===== config.mk =====
export PLATFORM = ihp-sg13g2
export DESIGN_NAME = hamming74_decoder
export DESIGN_NICKNAME = d
export VERILOG_FILES = /design/src/rtl/hamming74_decoder.sv
export SDC_FILE = /design/constraint.sdc
export NUM_CORES = 1
export LEC_CHECK = 0
export BUFFER_PORTS_ARGS = -buffer_cell sg13g2_buf_2
export CORE_AREA = 18 18 81 84
export CTS_BUF_LIST = sg13g2_buf_16
export DETAILED_ROUTE_END_ITERATION = 7
export DIE_AREA = 0 0 99 102
export SLEW_MARGIN = 40
export SYNTH_ARGS = -nofsm -noshare
export SYNTH_HDL_FRONTEND = slang
export SYNTH_SLANG_ARGS = --single-unit

===== constraint.sdc =====
create_clock -name clk -period 1.3 [get_ports clk]
set_clock_uncertainty 0.2 [all_clocks]
set_input_delay 0.195 -clock clk [delete_from_list [all_inputs] [get_ports clk]]
set_output_delay 0.195 -clock clk [all_outputs]
set_load 0.02 [all_outputs]

===== src/rtl/hamming74_decoder.sv =====
// Hamming(7,4) single-error-correcting decoder with a registered data output.
// Define HAMMING74_ERR_STATUS_EN to also register the syndrome and an error flag.
module hamming74_decoder (
  input  logic       clk,
  input  logic       rst_n,
  input  logic [6:0] codeword,
  output logic [3:0] data
`ifdef HAMMING74_ERR_STATUS_EN
  ,
  output logic [2:0] syndrome,
  output logic       err_corrected
`endif
);

  logic [2:0] syn;
  logic [6:0] corrected;
  logic [3:0] data_next;

  always_comb begin
    syn[0] = codeword[0] ^ codeword[2] ^ codeword[4] ^ codeword[6];
    syn[1] = codeword[1] ^ codeword[2] ^ codeword[5] ^ codeword[6];
    syn[2] = codeword[3] ^ codeword[4] ^ codeword[5] ^ codeword[6];
  end

  // The syndrome names the Hamming position (1..7) to invert; zero leaves the word alone.
  always_comb begin
    corrected = codeword;
    for (int i = 0; i < 7; i++) begin
      if (syn == 3'(i + 1))
        corrected[i] = ~codeword[i];
    end
    data_next = {corrected[6], corrected[5], corrected[4], corrected[2]};
  end

  always_ff @(posedge clk or negedge rst_n) begin
    if (!rst_n)
      data <= 4'b0000;
    else
      data <= data_next;
  end

`ifdef HAMMING74_ERR_STATUS_EN
  always_ff @(posedge clk or negedge rst_n) begin
    if (!rst_n) begin
      syndrome      <= 3'b000;
      err_corrected <= 1'b0;
    end else begin
      syndrome      <= syn;
      err_corrected <= (syn != 3'b000);
    end
  end
`endif

endmodule


======== Word-level counts from Yosys, hierarchy flattened ========
Cells that the tools add are included.
cells by class
  eq/ne operators ......................... 4
  mux-type cells .......................... 4
  bitwise logic cells ..................... 13
operators with widths
  operator              number
  $eq A3 B3 Y1 const B  3
  $xor A1 B1 Y1         9
  $mux W1               4
  $not A1 Y1            4
  $eq A3 B2 Y1 const B  1
storage, ports and cells
  bits in registers ....................... 4
  bits of input ports ..................... 9
  logic and storage cells ................. 22

======== Depth between registers and ports, before layout ========
Gate-level depths: netlist (run 1).
  word-level depth ........................ 5
  gate-level depth with buffers ........... 6
  depth with buffers taken out ............ 5

======== Worst setup path after synthesis (run 1) ========
No wires, ideal clock.
  path kind ............................... input to register
  start point ............................. input codeword[4]
  end point ............................... register data[3]
  library setup time ...................... 121 ps
  arrival ................................. 812 ps
  required time ........................... 979 ps
  path slack .............................. 167 ps
  stages on the path ...................... 5
  path through ............................ buf_8 -> xor2_1 -> a21oi_1 -> or4_1 -> a21oi_2
on the way
  longest elaborated chain between the ends .. 5
RTL lines
  what                         RTL line  text
  start: declaration           6         input logic [6:0] codeword,
  $xor A1 B1 Y1 (3 in series)  22        syn[2] = codeword[3] ^ codeword[4] ^ codeword[5] ^ codeword[6];
  $eq A3 B3 Y1 (*)             29        if (syn == 3'(i + 1))
  $mux W1 (*)                  29
  via corrected[6]             16        logic [6:0] corrected;
  end signal: assignment       39        data <= data_next;
  end: declaration             7         output logic [3:0] data
Mark *: on every way through the listed nets, which the timed path passes. The rest lies on a longest branch.

======== Final worst setup path (run 1) ========
  start point ............................. input codeword[4]
  end point ............................... register data[0]
on the way
  longest elaborated chain between the ends .. 5
RTL lines
  what                         RTL line
  $xor A1 B1 Y1 (3 in series)  22
  $eq A3 B2 Y1 (*)             29
  $mux W1 (*)                  29
  via corrected[2]             16
Marks and branches as above.

==> impl_metrics.tcl, run 1 <==
set metrics [dict create \
    hp-class "input pin to asynchronous set/reset pin" \
    cts_root_buf "buf_16" \
    drive_gt1_frac 0.171 \
    n_antenna_cell 0 \
    htree_levels 1 \
    gp_congestion 0.451 \
    dieWidth_um 99 \
    synthFlopType "dfrbpq_1" \
    max_freq_mhz 881 \
    synth_area_leader_cell "dfrbpq_1" \
    fillCellCount 268 \
    grt_overflow 0 \
    coreArea_mm2 0.00401 \
    synth_seq_cells 4 \
    drcViolationCount 0 \
    rsz0062_at_grt "false" \
    slew_viol_final 0 \
    grt_antenna_before_repair 0 \
    grt_pass1_wl_um 4230 \
    tightest_slew_ns 0.230 \
    netlist_instances 99 \
    syn_nets 108 \
    grt_max_degree 9 \
    regMostFlops "data" \
    first_iter_violations 81 \
    hold_violations 0 \
    syn_area_mm2 0.00119 \
    cts_made_buffers 3 \
    cts.clk_slew.worst_paths_ns 0.02 \
    dr_wl_metal4_um 82 \
    ios 13 \
    stdcell_area_mm2 0.00144 \
    post-synth-top-count-cell "o21ai_1" \
    grt_pass1_vias 766 \
    portBuffers 12 \
    ys_seq_area_frac 0.164 \
    p_seq_frac 0.250 \
    num_vias 759 \
    critPathKind "input pin to register" \
    setup_viol 0 \
    reg_top3 "data x4" \
    final.period_utilization 0.873 \
    timing.hold.ws_ns 0.0750 \
    finalNetCount 134 \
    fp.dieH_um 102 \
    clockPowerShare 0.530 \
    avgSynthCellArea_um2 12.1 \
    critPathMaxFanout 5 \
    combPwrFrac 0.220 \
    startpoint_type "input pin" \
    ant_nets 0 \
    wl_per_cell_um 19.6 \
    p_leak_uw 0.169 \
    cts_tree "built" \
    grt_util_all_layers 0.0356 \
    placementRows 17 \
    post-route-min-period_ns 1.13 \
    viasPerCell 6.17 \
    clockBufferDepth 2 \
    drv_fanout 0 \
    post-cts-setup-buffer-count 0 \
    taps 0 \
    largest_reg_flops 4 \
    yosysTopAreaCellShare 0.164 \
    p_int_uw 588 \
    power_density_mw_per_mm2 520 \
    p_switching_uw 159 \
    cts_resized 0 \
    finalSetupTns_ns 0 \
    place_hpwl_um 1970 \
    start_util 0.298 \
    cts_sinks 4 \
    drt-pass1-iter-count 4 \
    swShare 0.213 \
    endpoint_kind "register" \
    wl_metal2_um 1320 \
    outcome "complete, no violations" \
    yosys-top-cells-area "dfrbpq_1 (16%), o21ai_1 (13%), buf_8 (7.9%)" \
    synth_common_cells "o21ai_1 (17), a21oi_1 (9), nand3_1 (8), inv_1 (7), nor2_1 (7)" \
    syn_to_final_growth_pct 20.4 \
    dpl_cell_area_mm2 0.00130 \
    crit_required_ns 1.09 \
    drt_wl_total_um 2420 \
    ys_warn_count 1 \
    cts.hold.buffers_added 0 \
    yosysUniqueCellTypes 26 \
    ir_worst_vdd_uv 977 \
    arrival_ns 0.92 \
    metal3_length_um 1020 \
    slew_headroom 0.908 \
    die_area_mm2 0.0101 \
    maxCapViolCount 0 \
]
-- logic make-up after synthesis --
family / count (synthesis) / share of synthesized area
compound gates: 34 / 0.283
xor+xnor: 8 / 0.0973
buf+inv: 15 / 0.155
flops: 4 / 0.164
mux: 1 / 0.0152
simple gates: 37 / 0.286
-- area by class of cell --
cell class,instances,area [um2],share of cell area
multi-input combinational,80,813,0.566
timing repair buffer,29,254,0.177
sequential,4,196,0.136
clock buffer,3,136,0.0947
inverter,7,38.1,0.0265
-- metal layers --
metal | share of wire | vias to the layer above | GRT usage
Metal5 | 0 | - | 0
Metal4 | 0.034 | 0 | 0
Metal3 | 0.42 | 14 | 0.0491
Metal2 | 0.55 | 340 | 0.0983
Metal1 | - | 405 | -
-- worst paths after layout --
path | from | endpoint | slack, ns
worst max-delay path | codeword[4] | data[0]$_DFF_PN0_ | 0.17
worst min-delay path | rst_n | data[3]$_DFF_PN0_ | 0.08
max in group asynchronous | rst_n | data[1]$_DFF_PN0_ | 0.80
min in group clk | codeword[1] | data[2]$_DFF_PN0_ | 0.25
-- cell usage in the layout (no fill, tap or decap) --
master,netlist,final
o21ai_1,17,17
buf_2,1,15
buf_1,0,13
a21oi_1,9,9
nand3_1,8,8
inv_1,7,7
nor2_1,7,7
xnor2_1,6,6
nand2_1,6,6
dfrbpq_1,4,4
nand4_1,3,3
nor3_1,3,3
a22oi_1,3,3
buf_16,0,3
xor2_1,2,2
or2_1,2,2
nor2b_1,2,2
a221oi_1,2,2
nand3b_1,2,2
a21o_1,2,2
or4_1,1,1
a21oi_2,1,1
nor2b_2,1,1
mux2_1,1,1
nor4_1,1,1
and4_1,1,1
buf_8,4,1
-- power by group through the flow --
stage	Sequential (uW)	Combinational, uW	Clock, uW
global route	189	185	409
CTS	187	165	399
finish	187	164	396
global placement	188	162	0
floorplan	198	109	0
detailed placement	188	164	0
-- per-stage QoR --
stage | cells | power, uW | worst slack, ns | utilization
floorplan | 99 | 308 | 0.167 | -
global placement | 120 | 350 | 0.0554 | 0.324
detailed placement | 120 | 352 | 0.0520 | 0.324
CTS | 123 | 751 | 0.167 | 0.358
global route | 123 | 782 | 0.0540 | 0.358
finish | 123 | 747 | 0.165 | 0.358
-- worst max-delay path: stages --
cell and delay, ns:
buf_2 0.09, xnor2_1 0.13, buf_1 0.12, o21ai_1 0.12, nand3_1 0.10, a21o_1 0.13
o21ai_1 0.04
Note: power is estimated with default switching activity, not from simulation.
==> run 2, diff against run 1 <==
--- a/config.mk
+++ b/config.mk
@@ -6,10 +6,10 @@
 export NUM_CORES = 1
 export LEC_CHECK = 0
 export BUFFER_PORTS_ARGS = -buffer_cell sg13g2_buf_2
-export CORE_AREA = 18 18 81 84
+export CORE_AREA = 30 30 93 96
 export CTS_BUF_LIST = sg13g2_buf_16
 export DETAILED_ROUTE_END_ITERATION = 7
-export DIE_AREA = 0 0 99 102
+export DIE_AREA = 0 0 123 126
 export SLEW_MARGIN = 40
 export SYNTH_ARGS = -nofsm -noshare
 export SYNTH_HDL_FRONTEND = slang
==> run 2 against run 1 <==
Sequential cell count is the same. First-iteration DRC count shrank 42%. Final cell count grew 1.6%. Cell area shrank 0.38%. Critical endpoint unchanged. Largest cell class unchanged.
==> impl_metrics.tcl, run 2 (same netlist as run 1, synthesis figures left out) <==
set metrics [dict create \
    gp_congestion 0.513 \
    slew_viol_final 0 \
    endpoint_kind "register" \
    grt_overflow 0 \
    clockBufferDepth 2 \
    crit_required_ns 1.09 \
    outcome "complete, no violations" \
    layout_common_cells "buf_1 (18), o21ai_1 (17), buf_2 (13), a21oi_1 (9), nand3_1 (8)" \
    coreArea_mm2 0.00401 \
    drt_wl_total_um 2610 \
    post-cts-setup-buffer-count 0 \
    start_util 0.298 \
    arrival_ns 0.94 \
    critPathKind "input pin to register" \
    finalSetupTns_ns 0 \
    cts_made_buffers 3 \
    startpoint_type "input pin" \
    post-route-min-period_ns 1.16 \
    drcViolationCount 0 \
    ir_worst_vdd_uv 1100 \
    cts_tree "built" \
    placementRows 17 \
    n_antenna_cell 0 \
    dieWidth_um 123 \
    utilization 0.357 \
    rsz0062_at_grt "false" \
    htree_levels 1 \
    regMostFlops "data" \
    slowest_stage "xnor2_1" \
    p_leak_uw 0.167 \
    taps 0 \
    cp_cell_sequence "buf_2, xnor2_1, buf_1, o21ai_1, nand3_1, a21o_1, o21ai_1" \
    wl_per_cell_um 20.9 \
    place_hpwl_um 2150 \
    grt_antenna_before_repair 0 \
    timing.hold.ws_ns 0.0759 \
    tightest_slew_ns 0.280 \
    drt-pass1-iter-count 4 \
    final.period_utilization 0.889 \
    critPathMaxFanout 5 \
    cts.hold.buffers_added 0 \
    grt_pass1_wl_um 4300 \
    num_vias 764 \
    max_freq_mhz 865 \
    fillCellCount 277 \
    cts_resized 0 \
    ios 13 \
    drive_gt1_frac 0.144 \
    final_common_cell "buf_1" \
    grt_pass1_vias 747 \
    power_density_mw_per_mm2 522 \
    drv_fanout 0 \
    grt_util_all_layers 0.0234 \
    first_iter_violations 47 \
    syn_to_final_growth_pct 19.9 \
    maxCapViolCount 0 \
    portBuffers 12 \
    viasPerCell 6.11 \
    fp.dieH_um 126 \
    ant_nets 0 \
    cp_common_cell "o21ai_1" \
    die_area_mm2 0.0155 \
    grt_max_degree 9 \
    reg_top3 "data x4" \
    cts_root_buf "buf_16" \
    hold_violations 0 \
    cts.clk_slew.worst_paths_ns 0.02 \
    hp-class "input pin to asynchronous set/reset pin" \
    setup_viol 0 \
    slew_headroom 0.888 \
    finalNetCount 136 \
    largest_reg_flops 4 \
    cts_sinks 4 \
    slowest_delay_ns 0.13 \
]
run 2: changes by cell type in the layout (fill, tap and decap cells not counted):
cell   previous run  this run
buf_1            13        18
buf_2            15        13
buf_8             1         0
run 2: layer usage:
metal,global-route usage,wire length [um],part of all wire
Metal2,0.0601,1430,0.55
Metal3,0.0365,1120,0.43
Metal4,0,60,0.023
Metal5,0,0,0
run 2: area by class of cell:
| class | instances | area (um2) | area share |
|---|---|---|---|
| inverters | 7 | 38.1 | 0.0266 |
| clock buffers | 3 | 136 | 0.0951 |
| multi-input cells | 80 | 813 | 0.568 |
| flip-flops and latches | 4 | 196 | 0.137 |
| repair buffers | 31 | 249 | 0.174 |
run 2: path summary, 6_finish.rpt:
check | endpoint | startpoint | slack, ns
min in group clk | data[1]$_DFF_PN0_ | codeword[0] | 0.24
setup / recovery | data[0]$_DFF_PN0_ | codeword[4] | 0.14
max in group asynchronous | data[0]$_DFF_PN0_ | rst_n | 0.80
hold / removal | data[2]$_DFF_PN0_ | rst_n | 0.08
run 2: where the power goes:
group	internal (uW)	total (uW)	switching (uW)
combinational	66.0	163	97.4
clock	334	397	62.5
sequential	185	187	1.95
total	585	747	162
run 2: critical path: cells and delay by family:
kind | cells | cell delay, ns
compound gates | 3 | 0.30
xor+xnor | 1 | 0.13
buf+inv | 2 | 0.21
simple gates | 1 | 0.11
run 2: through the flow:
stage / total power [uW] / cells / cell area [um2] / setup WS (ns)
final: 747 / 125 / 1430 / 0.144
after global routing: 774 / 125 / 1430 / 0.0705
after CTS: 752 / 125 / 1430 / 0.141
after detailed placement: 351 / 122 / 1300 / 0.0256
after global placement: 348 / 122 / 1300 / 0.0306
after floorplan: 308 / 99 / 1190 / 0.167
==> run 3, diff against run 2 <==
--- a/config.mk
+++ b/config.mk
@@ -5,12 +5,12 @@
 export SDC_FILE = /design/constraint.sdc
 export NUM_CORES = 1
 export LEC_CHECK = 0
+export ABC_AREA = 1
 export BUFFER_PORTS_ARGS = -buffer_cell sg13g2_buf_2
 export CORE_AREA = 30 30 93 96
 export CTS_BUF_LIST = sg13g2_buf_16
 export DETAILED_ROUTE_END_ITERATION = 7
 export DIE_AREA = 0 0 123 126
-export SLEW_MARGIN = 40
 export SYNTH_ARGS = -nofsm -noshare
 export SYNTH_HDL_FRONTEND = slang
 export SYNTH_SLANG_ARGS = --single-unit
==> run 3 against run 2 <==
Setup slack better by 0.12 ns. Synthesized area is 47% lower. Combinational power is 31% lower. Utilization is 14 points lower.
==> impl_metrics.tcl, run 3 <==
set metrics [dict create \
    timing.hold.ws_ns 0.0757 \
    synth_area_leader_cell "dfrbpq_1" \
    startpoint_type "input pin" \
    cts_root_buf "buf_16" \
    fp.dieH_um 126 \
    cts_sinks 4 \
    ys_warn_count 1 \
    hp-class "input pin to asynchronous set/reset pin" \
    rsz0062_at_grt "false" \
    grt_pass1_vias 365 \
    post-cts-setup-buffer-count 0 \
    cts_resized 0 \
    ys_seq_area_frac 0.309 \
    drt-pass1-iter-count 2 \
    place_hpwl_um 1160 \
    grt_pass1_wl_um 2100 \
    final.period_utilization 0.796 \
    outcome "complete, no violations" \
    p_leak_uw 0.200 \
    placed_cells 62 \
    hold_violations 0 \
    yosysTopAreaCellShare 0.309 \
    final_cells 65 \
    syn_nets 59 \
    tightest_slew_ns 0.172 \
    cts_made_buffers 3 \
    yosysUniqueCellTypes 9 \
    placementRows 17 \
    grt_overflow 0 \
    drt_wl_total_um 1360 \
    n_antenna_cell 0 \
    critPathMaxFanout 5 \
    clockBufferDepth 2 \
    cts_tree "built" \
    syn_to_final_growth_pct 38.7 \
    highest_layer "Metal3" \
    layout_common_cells "nand2_1 (19), buf_2 (12), xnor2_1 (8), nand3_1 (6), xor2_1 (5)" \
    num_vias 328 \
    cts.clk_slew.worst_paths_ns 0.02 \
    syn_area_um2 633 \
    start_util 0.158 \
    grt_max_degree 7 \
    portBuffers 12 \
    slew_headroom 0.932 \
    slew_viol_final 0 \
    post-route-min-period_ns 1.04 \
    drcViolationCount 0 \
    ios 13 \
    post-synth-top-count-cell "nand2_1" \
    ant_nets 0 \
    cts.hold.buffers_added 0 \
    taps 0 \
    drive_gt1_frac 0.246 \
    avgSynthCellArea_um2 12.7 \
    final_common_cell "nand2_1" \
    metal3_length_um 691 \
    synth_seq_cells 4 \
    die_area_mm2 0.0155 \
    first_iter_violations 10 \
    wl_per_cell_um 21.0 \
    ir_worst_vdd_uv 896 \
    htree_levels 1 \
    viasPerCell 5.05 \
    coreArea_mm2 0.00401 \
    power_density_mw_per_mm2 797 \
    crit_required_ns 1.10 \
    grt_util_all_layers 0.0132 \
    setup_viol 0 \
    largest_reg_flops 4 \
    dieWidth_um 123 \
    arrival_ns 0.83 \
    maxCapViolCount 0 \
    synthFlopType "dfrbpq_1" \
    critPathKind "input pin to register" \
    wl_metal2_um 670 \
    max_freq_mhz 966 \
    regMostFlops "data" \
    finalSetupTns_ns 0 \
    finalNetCount 76 \
    netlist_instances 50 \
    grt_antenna_before_repair 0 \
    synth_common_cells "nand2_1 (19), xnor2_1 (8), nand3_1 (6), xor2_1 (5)" \
    yosys-top-cells-area "dfrbpq_1 (31%), nand2_1 (22%), xnor2_1 (18%)" \
    endpoint_kind "register" \
    gp_congestion 0.519 \
    reg_top3 "data x4" \
    dr_wl_metal4_um 0 \
    drv_fanout 0 \
]
## run 3: cell count changes in the layout (fill, tap and decap cells not counted), moves of 3 or more
cell     before  now
a21oi_1       9    0
a22oi_1       3    0
buf_1        18    0
inv_1         7    4
nand2_1       6   19
nand4_1       3    0
nor2_1        7    2
nor3_1        3    0
o21ai_1      17    1
xor2_1        2    5
## run 3: layout make-up
class,instances,area [um2]
Fill cell,290,3130
Multi-Input combinational cell,42,415
Sequential cell,4,196
Clock buffer,3,136
Timing Repair Buffer,12,109
Inverter,4,21.8
## run 3: metrics by stage
| step | instance area (um2) | utilization | setup slack (ns) | power (uW) |
|---|---|---|---|---|
| CTS | 878 | 0.219 | 0.259 | 706 |
| detailed placement | 742 | 0.185 | 0.132 | 305 |
| finish | 878 | 0.219 | 0.265 | 700 |
| global route | 878 | 0.219 | 0.171 | 723 |
| floorplan | 633 | - | 0.331 | 262 |
| global placement | 742 | 0.185 | 0.160 | 303 |
## run 3: how the worst max path moves through the flow
stage                start           endpoint  cells after the start
5_1_grt        codeword[6]  data[1]$_DFF_PN0_                      6
4_1_cts        codeword[6]  data[1]$_DFF_PN0_                      6
6_report       codeword[6]  data[1]$_DFF_PN0_                      6
3_3_place_gp   codeword[5]  data[2]$_DFF_PN0_                      7
2_1_floorplan  codeword[4]  data[0]$_DFF_PN0_                      6
3_5_place_dp   codeword[6]  data[1]$_DFF_PN0_                      6
## run 3: metal layers
layer,global-route usage,vias to the layer above
Metal1,-,188
Metal5,0,-
Metal2,0.0287,140
Metal3,0.0245,0
Metal4,0,0
## run 3: worst max-delay path: stages
cell	delay, ns
buf_2	0.09
xnor2_1	0.17
xnor2_1	0.17
nand3_1	0.11
nand2_1	0.05
nand2_1	0.04
## run 3: logic make-up after synthesis
| kind of cell | Yosys count | share of synthesized area |
|---|---|---|
| AOI/OAI and AO/OA | 1 | 0.0143 |
| xor gates and xnor gates | 13 | 0.298 |
| DFF | 4 | 0.309 |
| and+or+nand+nor | 28 | 0.344 |
| buffers and inverters | 4 | 0.0344 |
## run 3: power by group
group / internal (uW) / switching [uW] / total [uW]
sequential: 187 / 2.33 / 189
clock: 334 / 63.2 / 398
combinational: 45.7 / 67.4 / 113
